[src/rtl/audio_dac_serializer.sv]
// audio_dac_serializer
// Buffers 24-bit stereo samples in a small FIFO and shifts them out as I2S on
// AUD_DACDAT. The codec clocks AUD_BCLK / AUD_DACLRCK are oversampled on
// CLOCK_50 and only their synchronized edges are used.
// Optional feature: define AUDIO_DAC_HOLD_EN to repeat the last popped stereo
// pair when a frame starts with the FIFO empty (default: output silence).
//
// state  | meaning
// UNSYNC | waiting for the first LRCK falling edge, output held at 0
// LEFT   | shifting the left-channel word
// RIGHT  | shifting the right-channel word
module audio_dac_serializer #(
    parameter int DATA_WIDTH = 24,
    parameter int FIFO_DEPTH = 8
) (
    input  logic                  CLOCK_50,
    input  logic                  reset,
    input  logic                  write,
    input  logic [DATA_WIDTH-1:0] writedata_left,
    input  logic [DATA_WIDTH-1:0] writedata_right,
    output logic                  write_ready,
    input  logic                  AUD_BCLK,
    input  logic                  AUD_DACLRCK,
    output logic                  AUD_DACDAT,
    output logic                  underflow
);

    localparam int PTR_W = $clog2(FIFO_DEPTH);
    localparam int CNT_W = PTR_W + 1;
    localparam int BIT_W = $clog2(DATA_WIDTH + 2);
    localparam logic [BIT_W-1:0] BIT_DW   = BIT_W'(DATA_WIDTH);
    localparam logic [BIT_W-1:0] BIT_LAST = BIT_W'(DATA_WIDTH + 1);
    localparam logic [CNT_W-1:0] CNT_FULL = CNT_W'(FIFO_DEPTH);

    typedef enum logic [1:0] {UNSYNC, LEFT, RIGHT} frame_state_t;

    frame_state_t state_q, state_d;

    logic bclk_s1, bclk_s2, bclk_d;
    logic lr_s1, lr_s2, lr_d;
    logic bclk_fall, lr_fall, lr_rise;

    logic [2*DATA_WIDTH-1:0] mem [FIFO_DEPTH];
    logic [PTR_W-1:0]        wr_ptr, rd_ptr;
    logic [CNT_W-1:0]        count;
    logic                    fifo_empty, push, pop, starve;
    logic [2*DATA_WIDTH-1:0] fifo_head, fill_word, frame_word;

    logic                    load_frame, load_right;
    logic [DATA_WIDTH-1:0]   shreg, right_hold;
    logic [BIT_W-1:0]        bit_cnt;

    // Two-flop synchronizers plus one edge-detect stage per codec clock.
    always_ff @(posedge CLOCK_50 or posedge reset) begin
        if (reset) begin
            bclk_s1 <= 1'b0;
            bclk_s2 <= 1'b0;
            bclk_d  <= 1'b0;
            lr_s1   <= 1'b0;
            lr_s2   <= 1'b0;
            lr_d    <= 1'b0;
        end else begin
            bclk_s1 <= AUD_BCLK;
            bclk_s2 <= bclk_s1;
            bclk_d  <= bclk_s2;
            lr_s1   <= AUD_DACLRCK;
            lr_s2   <= lr_s1;
            lr_d    <= lr_s2;
        end
    end

    assign bclk_fall = bclk_d & ~bclk_s2;
    assign lr_fall   = lr_d & ~lr_s2;
    assign lr_rise   = ~lr_d & lr_s2;

    assign write_ready = (count != CNT_FULL);
    assign fifo_empty  = (count == '0);
    assign push        = write && write_ready;
    assign fifo_head   = mem[rd_ptr];

    // FIFO storage, pointers and occupancy; pointers wrap naturally (power-of-two depth).
    always_ff @(posedge CLOCK_50 or posedge reset) begin
        if (reset) begin
            wr_ptr <= '0;
            rd_ptr <= '0;
            count  <= '0;
            for (int i = 0; i < FIFO_DEPTH; i++) begin
                mem[i] <= '0;
            end
        end else begin
            if (push) begin
                mem[wr_ptr] <= {writedata_left, writedata_right};
                wr_ptr      <= wr_ptr + 1'b1;
            end
            if (pop) begin
                rd_ptr <= rd_ptr + 1'b1;
            end
            case ({push, pop})
                2'b10:   count <= count + 1'b1;
                2'b01:   count <= count - 1'b1;
                default: count <= count;
            endcase
        end
    end

`ifdef AUDIO_DAC_HOLD_EN
    logic [2*DATA_WIDTH-1:0] last_pair;

    // Remember the most recently popped pair so a starved frame can repeat it.
    always_ff @(posedge CLOCK_50 or posedge reset) begin
        if (reset) begin
            last_pair <= '0;
        end else if (pop) begin
            last_pair <= fifo_head;
        end
    end

    assign fill_word = last_pair;
`else
    assign fill_word = '0;
`endif

    // Frame state register.
    always_ff @(posedge CLOCK_50 or posedge reset) begin
        if (reset) begin
            state_q <= UNSYNC;
        end else begin
            state_q <= state_d;
        end
    end

    // Next-state: every LRCK fall starts a new frame; LRCK rise only matters in LEFT.
    always_comb begin
        state_d    = state_q;
        load_frame = 1'b0;
        load_right = 1'b0;
        if (lr_fall) begin
            load_frame = 1'b1;
            state_d    = LEFT;
        end else if (lr_rise && (state_q == LEFT)) begin
            load_right = 1'b1;
            state_d    = RIGHT;
        end
    end

    // No empty bypass: a frame start with count==0 starves even if a push lands now.
    assign pop        = load_frame && !fifo_empty;
    assign starve     = load_frame && fifo_empty;
    assign frame_word = pop ? fifo_head : fill_word;

    // Shift path: a frame edge restarts the slot, and a coincident BCLK fall is its delay bit.
    always_ff @(posedge CLOCK_50 or posedge reset) begin
        if (reset) begin
            shreg      <= '0;
            right_hold <= '0;
            bit_cnt    <= '0;
            AUD_DACDAT <= 1'b0;
            underflow  <= 1'b0;
        end else begin
            if (starve) begin
                underflow <= 1'b1;
            end
            if (load_frame || load_right) begin
                if (load_frame) begin
                    shreg      <= frame_word[2*DATA_WIDTH-1:DATA_WIDTH];
                    right_hold <= frame_word[DATA_WIDTH-1:0];
                end else begin
                    shreg <= right_hold;
                end
                AUD_DACDAT <= 1'b0;
                bit_cnt    <= bclk_fall ? BIT_W'(1) : '0;
            end else if (bclk_fall && (state_q != UNSYNC)) begin
                if ((bit_cnt != '0) && (bit_cnt <= BIT_DW)) begin
                    AUD_DACDAT <= shreg[DATA_WIDTH-1];
                    shreg      <= {shreg[DATA_WIDTH-2:0], 1'b0};
                end else begin
                    AUD_DACDAT <= 1'b0;
                end
                if (bit_cnt != BIT_LAST) begin
                    bit_cnt <= bit_cnt + 1'b1;
                end
            end
        end
    end

endmodule

[config.mk]
export PLATFORM = asap7
export DESIGN_NAME = audio_dac_serializer
export DESIGN_NICKNAME = d
export VERILOG_FILES = /design/src/rtl/audio_dac_serializer.sv
export SDC_FILE = /design/constraint.sdc
export NUM_CORES = 1
export LEC_CHECK = 0
export BUFFER_PORTS_ARGS = -buffer_cell BUFx2_ASAP7_75t_R
export CORE_MARGIN = 1.2
export CORE_UTILIZATION = 59
export CORNER = TC
export DETAILED_ROUTE_END_ITERATION = 10
export PLACE_DENSITY_LB_ADDON = 0.15
export SKIP_LAST_GASP = 1
export SYNTH_ARGS = -nofsm -noshare
export SYNTH_HDL_FRONTEND = slang
export SYNTH_SLANG_ARGS = --single-unit
[constraint.sdc]
# times in ps, capacitances in fF
create_clock -name CLOCK_50 -period 2730 [get_ports CLOCK_50]
set_input_delay 273 -clock CLOCK_50 [delete_from_list [all_inputs] [get_ports CLOCK_50]]
set_output_delay 273 -clock CLOCK_50 [all_outputs]
set_load 1 [all_outputs]
### After elaboration in Yosys (flattened, before gate mapping)

Index checks and enable logic that the tools add are counted.
Widths: inputs -> output; s select.

| word-level totals | value |
|---|---|
| logic and storage cells | 89 |
| bits in registers | 457 |
| output and inout bits | 3 |

| operators by class | value |
|---|---|
| equal/unequal tests | 5 |
| $lt $le $gt $ge | 4 |
| reductions and logical operators | 20 |
| add/subtract/negate cells | 5 |
| bitwise operators | 8 |
| mux-type cells | 24 |

Operators with widths:

| cell | number |
|---|---|
| $bwmux 384 | 1 |
| $mux 48 | 4 |
| $bmux 48 s3 | 1 |
| $demux 48 s3 | 1 |
| $mux 24 | 4 |
| $mux 5 | 3 |
| $reduce_bool 2->1 | 6 |
| $ge 4x4->1 const B | 2 |
| $not 3->4 | 2 |
| $pmux 4 s2 | 1 |
| $logic_and 1x1->1 | 7 |
| $mux 1 | 7 |
| $add 3x1->3 const B | 2 |
| $reduce_and 2->1 | 3 |
| $add 5x1->5 const B | 1 |
| $le 5x5->1 const B | 1 |
| $ne 5x5->1 const B | 1 |
| $reduce_bool 5->1 | 1 |
| $add 4x1->4 const B | 1 |
| $eq 2x1->1 const B | 2 |
| $logic_not 4->1 | 1 |
| $lt 4x1->1 const B | 1 |
| $mux 2 | 2 |
| $ne 4x4->1 const B | 1 |
| 6 further kinds | 10 |

### Logic depth before layout (Yosys ltp)

Gate-level depths: netlist of run 1.

| depth | value |
|---|---|
| word-level depth | 8 |
| mapped depth | 9 |
| mapped depth without buffers | 8 |

### Least setup slack after synthesis of run 1

No wires, ideal clock.

| timing path | value |
|---|---|
| kind | input port to flip-flop |
| from | input write |
| to | register count[2] |
| slack | 2,259.0 ps |
| arrival time | 452.1 ps |
| setup time | 19.0 ps |
| buffers on the path | 1 |
| cell stages on the path | 8 |
| cell sequence | OAI21x1 > BUFx6f > NAND2x1 > INVx1 > FAx1 > INVx1 > OA21x2 > XOR2x2 |

| between the ends | value |
|---|---|
| longest elaborated chain between the ends | 3 |
| elaborated cells between the ends (all ways) | 5 |
| those cells by class | 2 x eq/ne; 1 x mux; 2 x reduce/logical |

RTL lines:

| element | line | text |
|---|---|---|
| start: declaration | 18 | `input logic write,` |
| $logic_and 1x1->1 (*) | 78 | `assign push = write && write_ready;` |
| $eq 2x1->1 / $eq 2x2->1 (equally long branches) | 98 | `case ({push, pop})` |
| $pmux 4 s2 / $reduce_bool 2->1 (equally long branches) | n/a |  |
| end signal: assignment | 99 | `2'b10: count <= count + 1'b1;` |
| end signal: assignment | 100 | `2'b01: count <= count - 1'b1;` |
| end signal: assignment | 101 | `default: count <= count;` |
| end: declaration | 45 | `logic [CNT_W-1:0] count;` |

Mark *: on every way between the ends. The rest lies on a longest branch, timed or not.
A chain may end at the register's enable or synchronous reset.

### Final worst setup path of run 1

| timing path | value |
|---|---|
| from | input write |
| to | register mem[307] (netlist name) |

| between the ends | value |
|---|---|
| longest elaborated chain between the ends | 1 |

RTL lines:

| element | line | text |
|---|---|---|
| $logic_and 1x1->1 | 78 |  |
| end signal: indexed assignment | 92 | `mem[wr_ptr] <= {writedata_left, writedata_right};` |
| end: declaration | 43 | `logic [2*DATA_WIDTH-1:0] mem [FIFO_DEPTH];` |

Every way passes these cells.

==> run_results.csv, run 1 <==
group,metric,value,unit
worst_setup_path,crit_chain,"BUFx2, OAI21x1, OR3x1, BUFx3, NAND2x1, OA21x2",
sta,finClkSkew,11.7,ps
clocking,cts_made_buffers,26,
floorplanning,dieArea,705,sq um
synthesis,yosysTopAreaCell,"DFFASRHQNx1",
worst_setup_path,required,2803,ps
detailed_routing,drcViolationCount,0,
power,total_leakage_power,238,nW
sta,slew_violations,0,
clocking,ctsHoldBuffers,0,
clocking,post_cts_resized,0,
final_layout,fin_area,371,sq um
detailed_routing,wl_m2,2480,um
final_layout,nets,2783,
power,powerDensity,2660,nW/um^2
synthesis,synth_seq_cells,457,
worst_setup_path,path_class,"input pin to register",
floorplanning,die_w,26.6,um
detailed_routing,dr_wl_m4,678,um
worst_setup_path,slowest_delay,99,ps
sta,hold_viol,0,
sta,relSlewSlack,0.267,%
final_layout,layout-drive-gt1-share,27.6,%
synthesis,post-synth-top-count-cell,"NAND2x1",
placement,port_buffers,55,
detailed_routing,vias,22500,
worst_setup_path,slowest_stage,"OR3x1",
sta,fin_hold_ws,46.6,ps
synthesis,synthTopCellsByArea,"DFFASRHQNx1 50%, NAND2x1 15%, OA21x2 12%",
synthesis,ys_types,33,
synthesis,synth.cell_area,344,sq um
detailed_routing,drt_first_pass_iters,4,
synthesis,synth_cells,2352,
detailed_routing,first_iter_violations,695,
sta,fin_tns_setup,0,ps
detailed_routing,antenna_left,0,
worst_setup_path,cp_max_fo,44,
synthesis,synth_top_cell_area_share,50.3,%
synthesis,async_flop_share,100,%
global_route,gr-usage-all-layers,11.5,%
worst_setup_path,worstSetupStartpointType,"input pin",
clocking,cts_tree,"done",
global_route,grt.overflow.total,0,
floorplanning,design.core.area,572,sq um
global_route,grt_max_degree,200,
run,cap_violations,0,
synthesis,syn_area_per_cell,0.146,sq um
final_layout,diodes,0,
synthesis,yosys_warnings,1,
detailed_routing,via_per_inst,7.69,
final_layout,syn2layout_area_growth,7.81,%
synthesis,synth_common_cells,"603 x NAND2x1, 457 x DFFASRHQNx1, 410 x OA21x2",
worst_setup_path,worstSetupEndpointType,"register",
floorplanning,io_pins,56,
sta,rsz0062_at_grt,"no",
placement,place_area,360,sq um
power,peakVddDrop,1.50,mV
clocking,clkSinkCount,457,
clocking,cts_buffer_depth,3,
worst_setup_path,cp.arrival,628,ps
floorplanning,start_util,60.2,%
clocking,cts_setup_buffers,0,
detailed_routing,m3WireLength,3490,um
min_path,hold_class,"register to register",
sta,period_share,20.3,%
clocking,clock_latency,100,ps
clocking,clkTransAtPathRegs,17,ps
sta,worst_pin_slew,319,ps
global_route,grt_pass1_wl,10700,um
placement,gp_congestion,0.565,
sta,setup_viol,0,
status,status,"finished, final reports clean",
synthesis,synth_ff_type,"DFFASRHQNx1",
global_route,first_global_vias,20300,
floorplanning,die_h,26.6,um
detailed_routing,drt-total-wl,6790,um
sta,layout_min_cycle_time,554,ps
clocking,cts_root_buf,"BUFx8",
sta,fmax,1800,MHz
floorplanning,rows,88,
clocking,h-tree-depth,1,
worst_setup_path,crit_family,"simple AND/OR/NAND/NOR gates",
worst_setup_path,critical_path_buf_inv_count,2,
detailed_routing,wl_per_cell,2.32,um
synthesis,ys_seq_area_share,50.3,%
placement,hpwl,3930,um
[final cells by class]
type,instances,area (sq um)
inverters,240,10.6
clock inverters,3,0.335
repair buffers,81,6.93
clock buffers,45,11.1
multi-input cells,1466,144
flip-flops and latches,457,173
fillers,2949,201
well taps,176,5.13
tie cells,457,20.0
[cells by family after synthesis]
| logic type | share of synthesized area [%] |
|---|---|
| compound gates | 21.6 |
| other cells | 0.0127 |
| fa+ha+maj | 0.0593 |
| xor+xnor | 0.466 |
| buf+inv | 7.89 |
| simple gates | 19.6 |
| flops | 50.3 |
[state kept, by name, summed over array words and instances, names as in the netlist]
register and count:
state_q 2, shreg 24, mem 384, count 4, lr_s1 1, wr_ptr 3
rd_ptr 3, bclk_s2 1, lr_s2 1, right_hold 24, bit_cnt 5, underflow 1
bclk_s1 1, bclk_d 1, AUD_DACDAT 1, lr_d 1
[per-stage QoR]
step	worst slack, ps	power [mW]	cells	utilization (%)
after CTS	2155	0.986	2925	64.8
after floorplan	1182	0.806	2808	-
after global placement	2069	0.826	2877	62.9
final	2176	0.988	2925	64.8
after detailed placement	2055	0.833	2877	62.9
after global routing	2167	1.02	2925	64.8
[worst reg2reg max path, stage by stage (launching register included)]
cell and delay (ps):
DFFASRHQNx1 146, INVx2 82, BUFx3 87, OA211x2 116, OR3x1 33, AO32x1 35
OA21x2 19
[layout by cell type, fill, tap and decap left out, types with 8 or more instances in the layout]
cell type and count:
OA21x2 410, BUFx8 8, AOI21x1 26, BUFx2 60, OA211x2 191, AND2x2 11, DFFASRHQNx1 457, AO32x1 50
AND3x1 27, OR3x1 101, BUFx16f 24, NAND2x1 603, TIEHIx1 457, BUFx3 17, INVx1 236, BUFx10 10
[routing by layer]
metal / vias to the layer above / part of all wire, % / GRT usage (%)
M2: 12900 / 37 / 28.3
M5: 0 / 2.0 / 1.56
M1: 8083 / - / -
M7: - / 0 / 0
M6: 0 / 0 / 0
M3: 1393 / 51 / 24.5
M4: 124 / 10 / 1.64
[path summary, 6_finish.rpt]
check	depth (start not counted)	from	end	slack (ps)
hold / removal	1	lr_s1$_DFF_PP0_	lr_s2$_DFF_PP0_	47
hold reg to reg	1	lr_s1$_DFF_PP0_	lr_s2$_DFF_PP0_	47
max in group asynchronous	5	reset	right_hold[3]$_DFFE_PP0P_	2189
min in group asynchronous	2	reset	bclk_s1$_DFF_PP0_	190
setup / recovery	6	write	mem[307]$_DFFE_PP0P_	2176
setup reg to reg	6	rd_ptr[1]$_DFFE_PP0P_	shreg[15]$_DFFE_PP0P_	2203
[power by group]
part	total [mW]	leakage (nW)	switching (mW)	internal [mW]
Combinational	0.426	134	0.192	0.233
Sequential	0.407	86.9	0.0762	0.331
Clock	0.154	17.4	0.0695	0.0847
Note: power is estimated with default switching activity, not from simulation.
==> run 2, diff against run 1 <==
--- a/config.mk
+++ b/config.mk
@@ -5,6 +5,7 @@
 export SDC_FILE = /design/constraint.sdc
 export NUM_CORES = 1
 export LEC_CHECK = 0
+export ABC_AREA = 1
 export BUFFER_PORTS_ARGS = -buffer_cell BUFx2_ASAP7_75t_R
 export CORE_MARGIN = 1.2
 export CORE_UTILIZATION = 59
==> constraint.sdc (replaced) <==
# times in ps, capacitances in fF
create_clock -name CLOCK_50 -period 550 [get_ports CLOCK_50]
set_input_delay 55 -clock CLOCK_50 [delete_from_list [all_inputs] [get_ports CLOCK_50]]
set_output_delay 55 -clock CLOCK_50 [all_outputs]
set_load 1 [all_outputs]
==> run_results.csv, run 2 <==
group,metric,value,unit
synthesis,async_flop_share,100,%
worst_setup_path,worstSetupEndpointType,"register",
sta,period_share,92.3,%
min_path,hold-path-endpoint,"mem[103]$_DFFE_PP0P_",
power,clkPwrFrac,13.0,%
placement,gp_congestion,0.565,
clocking,cts_tree,"done",
worst_setup_path,reg2reg_from,"count[2]$_DFFE_PP0P_",
detailed_routing,drt-total-wl,9120,um
synthesis,synth_ff_type,"DFFASRHQNx1",
status,violations,"max-slew violations",
final_layout,layout_common_cells,"497 x AO21x1, 475 x NAND2x1, 457 x DFFASRHQNx1, 457 x TIEHIx1, 414 x OR3x1",
final_layout,diodes,0,
detailed_routing,drt_first_pass_iters,5,
final_layout,fillerInstances,3484,
clocking,cts_buffer_depth,3,
final_layout,top_register,"mem",
floorplanning,io_pins,56,
floorplanning,dieArea,781,sq um
final_layout,final_common_cell,"AO21x1",
worst_setup_path,required,628,ps
power,powerDensity,13700,nW/um^2
floorplanning,die_w,27.9,um
synthesis,yosys_warnings,1,
final_layout,largest_register_ff_count,384,
final_layout,reg_top3,"mem x384, right_hold x24, shreg x24",
run,cap_violations,0,
worst_setup_path,cp.arrival,586,ps
detailed_routing,drcViolationCount,0,
synthesis,yosysTopAreaCell,"DFFASRHQNx1",
final_layout,multi_input_area,183,sq um
global_route,first_global_vias,25100,
final_layout,layout-drive-gt1-share,8.56,%
clocking,cts_root_buf,"BUFx8",
synthesis,ys_types,29,
synthesis,synth.cell_area,385,sq um
synthesis,post-synth-top-count-cell,"AO21x1",
clocking,post_cts_resized,0,
worst_setup_path,cp_max_fo,124,
clocking,clkSinkCount,457,
sta,layout_min_cycle_time,508,ps
min_path,holdPathStages,4,
worst_setup_path,r2r-end,"mem[23]$_DFFE_PP0P_",
clocking,clkTransAtPathRegs,20,ps
worst_setup_path,rrSetupSlack,42,ps
synthesis,synth_common_cells,"497 x AO21x1, 475 x NAND2x1, 457 x DFFASRHQNx1",
global_route,grt.overflow.total,0,
clocking,cts_made_buffers,26,
final_layout,seq_area,173,sq um
power,power_frac_seq,35.9,%
detailed_routing,vias,27500,
sta,fmax,1970,MHz
sta,setup_viol,0,
clocking,ctsHoldBuffers,9,
placement,hpwl,4980,um
clocking,clock_latency,102,ps
sta,finalWorstSetupSlack,42.4,ps
power,power.switching,2.45,mW
power,combPwrFrac,51.1,%
sta,fin_tns_setup,0,ps
floorplanning,rows,94,
floorplanning,design.core.area,647,sq um
floorplanning,die_h,27.9,um
min_path,hold_class,"input pin to register",
detailed_routing,antenna_left,0,
min_path,hp-start,"writedata_right[7]",
sta,worst_pin_slew,482,ps
power,p_sw_share,43.7,%
placement,port_buffers,55,
sta,relSlewSlack,-50.5,%
sta,rsz0062_at_grt,"no",
sta,fin_hold_ws,5.04,ps
worst_setup_path,r2r_cells,8,
sta,finClkSkew,11.7,ps
power,total_leakage_power,240,nW
power,peakVddDrop,6.92,mV
synthesis,synthTopCellsByArea,"DFFASRHQNx1 45%, AO21x1 11%, NAND2x1 11%",
status,status,"finished with violations",
placement,place_area,400,sq um
synthesis,synth_top_cell_area_share,45.0,%
detailed_routing,wl_per_cell,2.67,um
clocking,cts_setup_buffers,0,
power,p_int,3.16,mW
worst_setup_path,path_class,"register to register",
global_route,grt_pass1_wl,14000,um
final_layout,syn2layout_area_growth,6.82,%
final_layout,fin_area,411,sq um
synthesis,synth_cells,2816,
placement,place_ws,128,ps
final_layout,nets,3210,
sta,slew_violations,89,
synthesis,ys_seq_area_share,45.0,%
synthesis,synth_seq_cells,457,
global_route,gr-usage-all-layers,13.7,%
synthesis,syn_area_per_cell,0.137,sq um
floorplanning,start_util,59.5,%
clocking,h-tree-depth,1,
detailed_routing,first_iter_violations,653,
global_route,grt_max_degree,125,
sta,hold_viol,0,
worst_setup_path,worstSetupStartpointType,"register",
detailed_routing,via_per_inst,8.06,
==> run 2: cell count changes after synthesis, moves of 22 or more <==
| cell | before | now |
|---|---|---|
| OAI21x1 | 3 | 150 |
| INVx1 | 239 | 161 |
| NAND2x1 | 603 | 475 |
| BUFx2 | 107 | 177 |
| AO32x1 | 50 | 1 |
| NOR2x1 | 3 | 81 |
| AOI21x1 | 26 | 165 |
| BUFx3 | 55 | 33 |
| OA21x2 | 410 | 64 |
| OR3x1 | 101 | 414 |
| OA211x2 | 191 | 0 |
| AO21x1 | 7 | 497 |
| NAND3x1 | 1 | 24 |
==> run 2: worst max-delay path, cell delays in order, from the launching register on <==
cell,delay [ps]
DFFASRHQNx1,79
INVx2,17
NOR2x2,14
NAND2x2,13
NAND2x2,25
NOR2x2,45
BUFx6f,48
AO21x1,79
NAND2x1,16
==> run 2: worst max-delay path by stage <==
stage	start	to	slack (ps)	cells past startpoint
6_report	count[2]$_DFFE_PP0P_	mem[23]$_DFFE_PP0P_	42	8
5_1_grt	count[2]$_DFFE_PP0P_	mem[135]$_DFFE_PP0P_	86	9
4_1_cts	count[2]$_DFFE_PP0P_	mem[135]$_DFFE_PP0P_	118	9
3_5_place_dp	count[2]$_DFFE_PP0P_	mem[291]$_DFFE_PP0P_	128	9
3_3_place_gp	count[2]$_DFFE_PP0P_	mem[335]$_DFFE_PP0P_	132	9
2_1_floorplan	reset	AUD_DACDAT$_DFFE_PP0P_	80	1
==> run 2: per-layer routing <==
layer	wire, um	GRT usage, %	up-vias
M1	-	-	9614
M2	2890	32.3	15400
M3	4820	30.5	2315
M4	1280	2.31	125
M5	137	1.52	0
M6	0	0	0
M7	0	0	-
==> run 2: cell type report <==
cell class,instances,share of cell area (%)
multi-input cells,1936,44.4
flip-flops and latches,457,42.1
tie cells,457,4.86
repair buffers,110,2.44
clock buffers,34,2.23
inverters,168,1.92
well taps,236,1.67
clock inverters,14,0.351
==> run 2: logic make-up after synthesis <==
kind of cell | synth area share, %
AO/OA/AOI/OAI | 22.6
XOR/XNOR | 0.375
adder cells (fa/ha/maj) | 0.0530
buffers and inverters | 7.56
flip-flops | 45.0
other | 0.0114
AND/OR/NAND/NOR | 24.4
==> run 2: power by group through the flow <==
stage	combinational (mW)	sequential, mW	clock (mW)
6_report	2.87	2.02	0.728
5_1_grt	2.99	2.05	0.753
4_1_cts	2.85	2.02	0.724
3_5_place_dp	2.84	2.04	0
3_3_place_gp	2.81	2.03	0
2_1_floorplan	2.62	1.99	0
==> run 2: metrics by stage <==
| stage | cells | utilization, % | power, mW |
|---|---|---|---|
| 2_1_floorplan | 3272 | - | 4.61 |
| 3_3_place_gp | 3354 | 61.8 | 4.83 |
| 3_5_place_dp | 3354 | 61.8 | 4.88 |
| 4_1_cts | 3411 | 63.6 | 5.59 |
| 5_1_grt | 3412 | 63.6 | 5.79 |
| 6_report | 3412 | 63.6 | 5.62 |
==> run 3, diff against run 2 <==
--- a/config.mk
+++ b/config.mk
@@ -5,9 +5,8 @@
 export SDC_FILE = /design/constraint.sdc
 export NUM_CORES = 1
 export LEC_CHECK = 0
-export ABC_AREA = 1
 export BUFFER_PORTS_ARGS = -buffer_cell BUFx2_ASAP7_75t_R
-export CORE_MARGIN = 1.2
+export CORE_MARGIN = 2
 export CORE_UTILIZATION = 59
 export CORNER = TC
 export DETAILED_ROUTE_END_ITERATION = 10
==> run_results.csv, run 3 (same netlist as run 1, synthesis figures left out) <==
group,metric,value,unit
status,status,"finished, final reports clean",
clocking,h-tree-depth,1,
final_layout,layout_common_cells,"603 x NAND2x1, 457 x DFFASRHQNx1, 457 x TIEHIx1",
final_layout,fin_area,376,sq um
clocking,clkTransAtPathRegs,24,ps
global_route,first_global_vias,20300,
worst_setup_path,required,623,ps
clocking,cts_tree,"done",
worst_setup_path,rrSetupSlack,142,ps
detailed_routing,vias,22800,
detailed_routing,first_iter_violations,577,
sta,slew_violations,0,
clocking,clkSinkCount,457,
power,total_leakage_power,245,nW
final_layout,fillerInstances,2964,
final_layout,largest_register_ff_count,384,
floorplanning,dieArea,793,sq um
worst_setup_path,r2r-end,"mem[254]$_DFFE_PP0P_",
detailed_routing,drcViolationCount,0,
worst_setup_path,worstSetupEndpointType,"register",
worst_setup_path,r2r_cells,6,
sta,layout_min_cycle_time,408,ps
clocking,clock_latency,98,ps
floorplanning,rows,88,
power,total_power,4.86,mW
final_layout,diodes,0,
final_layout,reg_top3,"mem x384, right_hold x24, shreg x24",
worst_setup_path,crit_family,"simple AND/OR/NAND/NOR gates",
floorplanning,design.core.area,572,sq um
final_layout,layout-drive-gt1-share,29.2,%
floorplanning,die_h,28.2,um
floorplanning,die_w,28.2,um
final_layout,top_register,"mem",
detailed_routing,dr_wl_m4,768,um
sta,relSlewSlack,7.17,%
global_route,grt_max_degree,130,
detailed_routing,wl_m2,2510,um
detailed_routing,antenna_left,0,
detailed_routing,m3WireLength,3490,um
clocking,cts_buffer_depth,3,
global_route,gr-usage-all-layers,10.3,%
sta,fmax,2450,MHz
sta,rsz0062_at_grt,"no",
placement,place_ws,160,ps
final_layout,nets,2846,
global_route,grt_pass1_wl,10900,um
worst_setup_path,crit_chain,"NAND3x2, OAI21x1, OR4x1, BUFx10, NAND2x1, OA21x2",
global_route,grt.overflow.total,0,
floorplanning,start_util,60.2,%
worst_setup_path,slowest_stage,"DFFASRHQNx1",
sta,period_share,74.2,%
detailed_routing,via_per_inst,7.65,
sta,finalWorstSetupSlack,142,ps
clocking,cts_setup_buffers,0,
final_layout,syn2layout_area_growth,9.28,%
detailed_routing,drt_first_pass_iters,4,
sta,finClkSkew,10.9,ps
worst_setup_path,slowest_delay,82,ps
run,cap_violations,0,
clocking,cts_root_buf,"BUFx8",
final_layout,final_common_cell,"NAND2x1",
worst_setup_path,critical_path_buf_inv_count,1,
placement,place_area,361,sq um
detailed_routing,drt-total-wl,6900,um
sta,hold_viol,0,
power,peakVddDrop,4.27,mV
placement,port_buffers,55,
worst_setup_path,critical_path_depth,6,
sta,fin_tns_setup,0,ps
power,powerDensity,12900,nW/um^2
floorplanning,io_pins,56,
min_path,hp-start,"writedata_left[4]",
clocking,cts_made_buffers,25,
worst_setup_path,path_class,"register to register",
detailed_routing,wl_per_cell,2.31,um
min_path,holdPathStages,3,
worst_setup_path,cp.arrival,481,ps
placement,gp_congestion,0.564,
sta,setup_viol,0,
min_path,hold_class,"input pin to register",
min_path,hold-path-endpoint,"mem[76]$_DFFE_PP0P_",
worst_setup_path,cp_max_fo,50,
worst_setup_path,worstSetupStartpointType,"register",
placement,hpwl,4120,um
worst_setup_path,reg2reg_from,"count[1]$_DFFE_PP0P_",
sta,worst_pin_slew,297,ps
## run 3: report_power, final
part	leakage (nW)	switching (mW)	total, mW	internal, mW
clock	15.5	0.340	0.709	0.369
combinational	143	0.972	2.14	1.17
sequential	86.9	0.362	2.00	1.64
total	245	1.67	4.86	3.18
## run 3: what timing repair did
item / CTS / global route
hold endpoints to repair: 438 / 3
resized for setup: 0 / 0
endpoints found under the setup margin: 0 / 0
hold buffers: 56 / 1
## run 3: worst max-delay path by stage
| stage | endpoint | from | slack (ps) |
|---|---|---|---|
| 2_1_floorplan | AUD_DACDAT$_DFFE_PP0P_ | reset | 80 |
| 3_3_place_gp | shreg[20]$_DFFE_PP0P_ | bit_cnt[1]$_DFFE_PP0P_ | 171 |
| 3_5_place_dp | shreg[22]$_DFFE_PP0P_ | bit_cnt[1]$_DFFE_PP0P_ | 160 |
| 4_1_cts | shreg[20]$_DFFE_PP0P_ | bit_cnt[1]$_DFFE_PP0P_ | 154 |
| 5_1_grt | shreg[22]$_DFFE_PP0P_ | bit_cnt[1]$_DFFE_PP0P_ | 136 |
| 6_report | mem[254]$_DFFE_PP0P_ | count[1]$_DFFE_PP0P_ | 142 |
## run 3: tightest hold or removal path, stage by stage
cell and delay [ps]:
BUFx2 15, BUFx2 25, OA21x2 26
## run 3: layout make-up
| class | count | area, sq um | share of cell area [%] |
|---|---|---|---|
| flip-flops and latches | 457 | 173 | 46.1 |
| multi-input cells | 1466 | 144 | 38.2 |
| tie cells | 457 | 20.0 | 5.31 |
| repair buffers | 145 | 13.1 | 3.48 |
| inverters | 240 | 10.7 | 2.84 |
| clock buffers | 38 | 9.64 | 2.56 |
| well taps | 176 | 5.13 | 1.36 |
| clock inverters | 7 | 0.598 | 0.159 |
## run 3: metrics by stage
| step | util, % | hold WS [ps] | cells |
|---|---|---|---|
| 6_report | 65.7 | 5.75 | 2986 |
| 5_1_grt | 65.7 | 2.06 | 2986 |
| 4_1_cts | 65.6 | 3.22 | 2984 |
| 3_5_place_dp | 63.1 | 47.6 | 2883 |
| 3_3_place_gp | 63.1 | 47.8 | 2883 |
| 2_1_floorplan | - | 44.6 | 2808 |
## run 3: per-layer routing
metal  vias up  share of wire, %  track usage [%]
M1        8207                 -                -
M2       13100                36             25.8
M3        1455                51             21.3
M4          92                11             1.48
M5           0               1.8             1.44
M6           0                 0                0
M7           -                 0                0
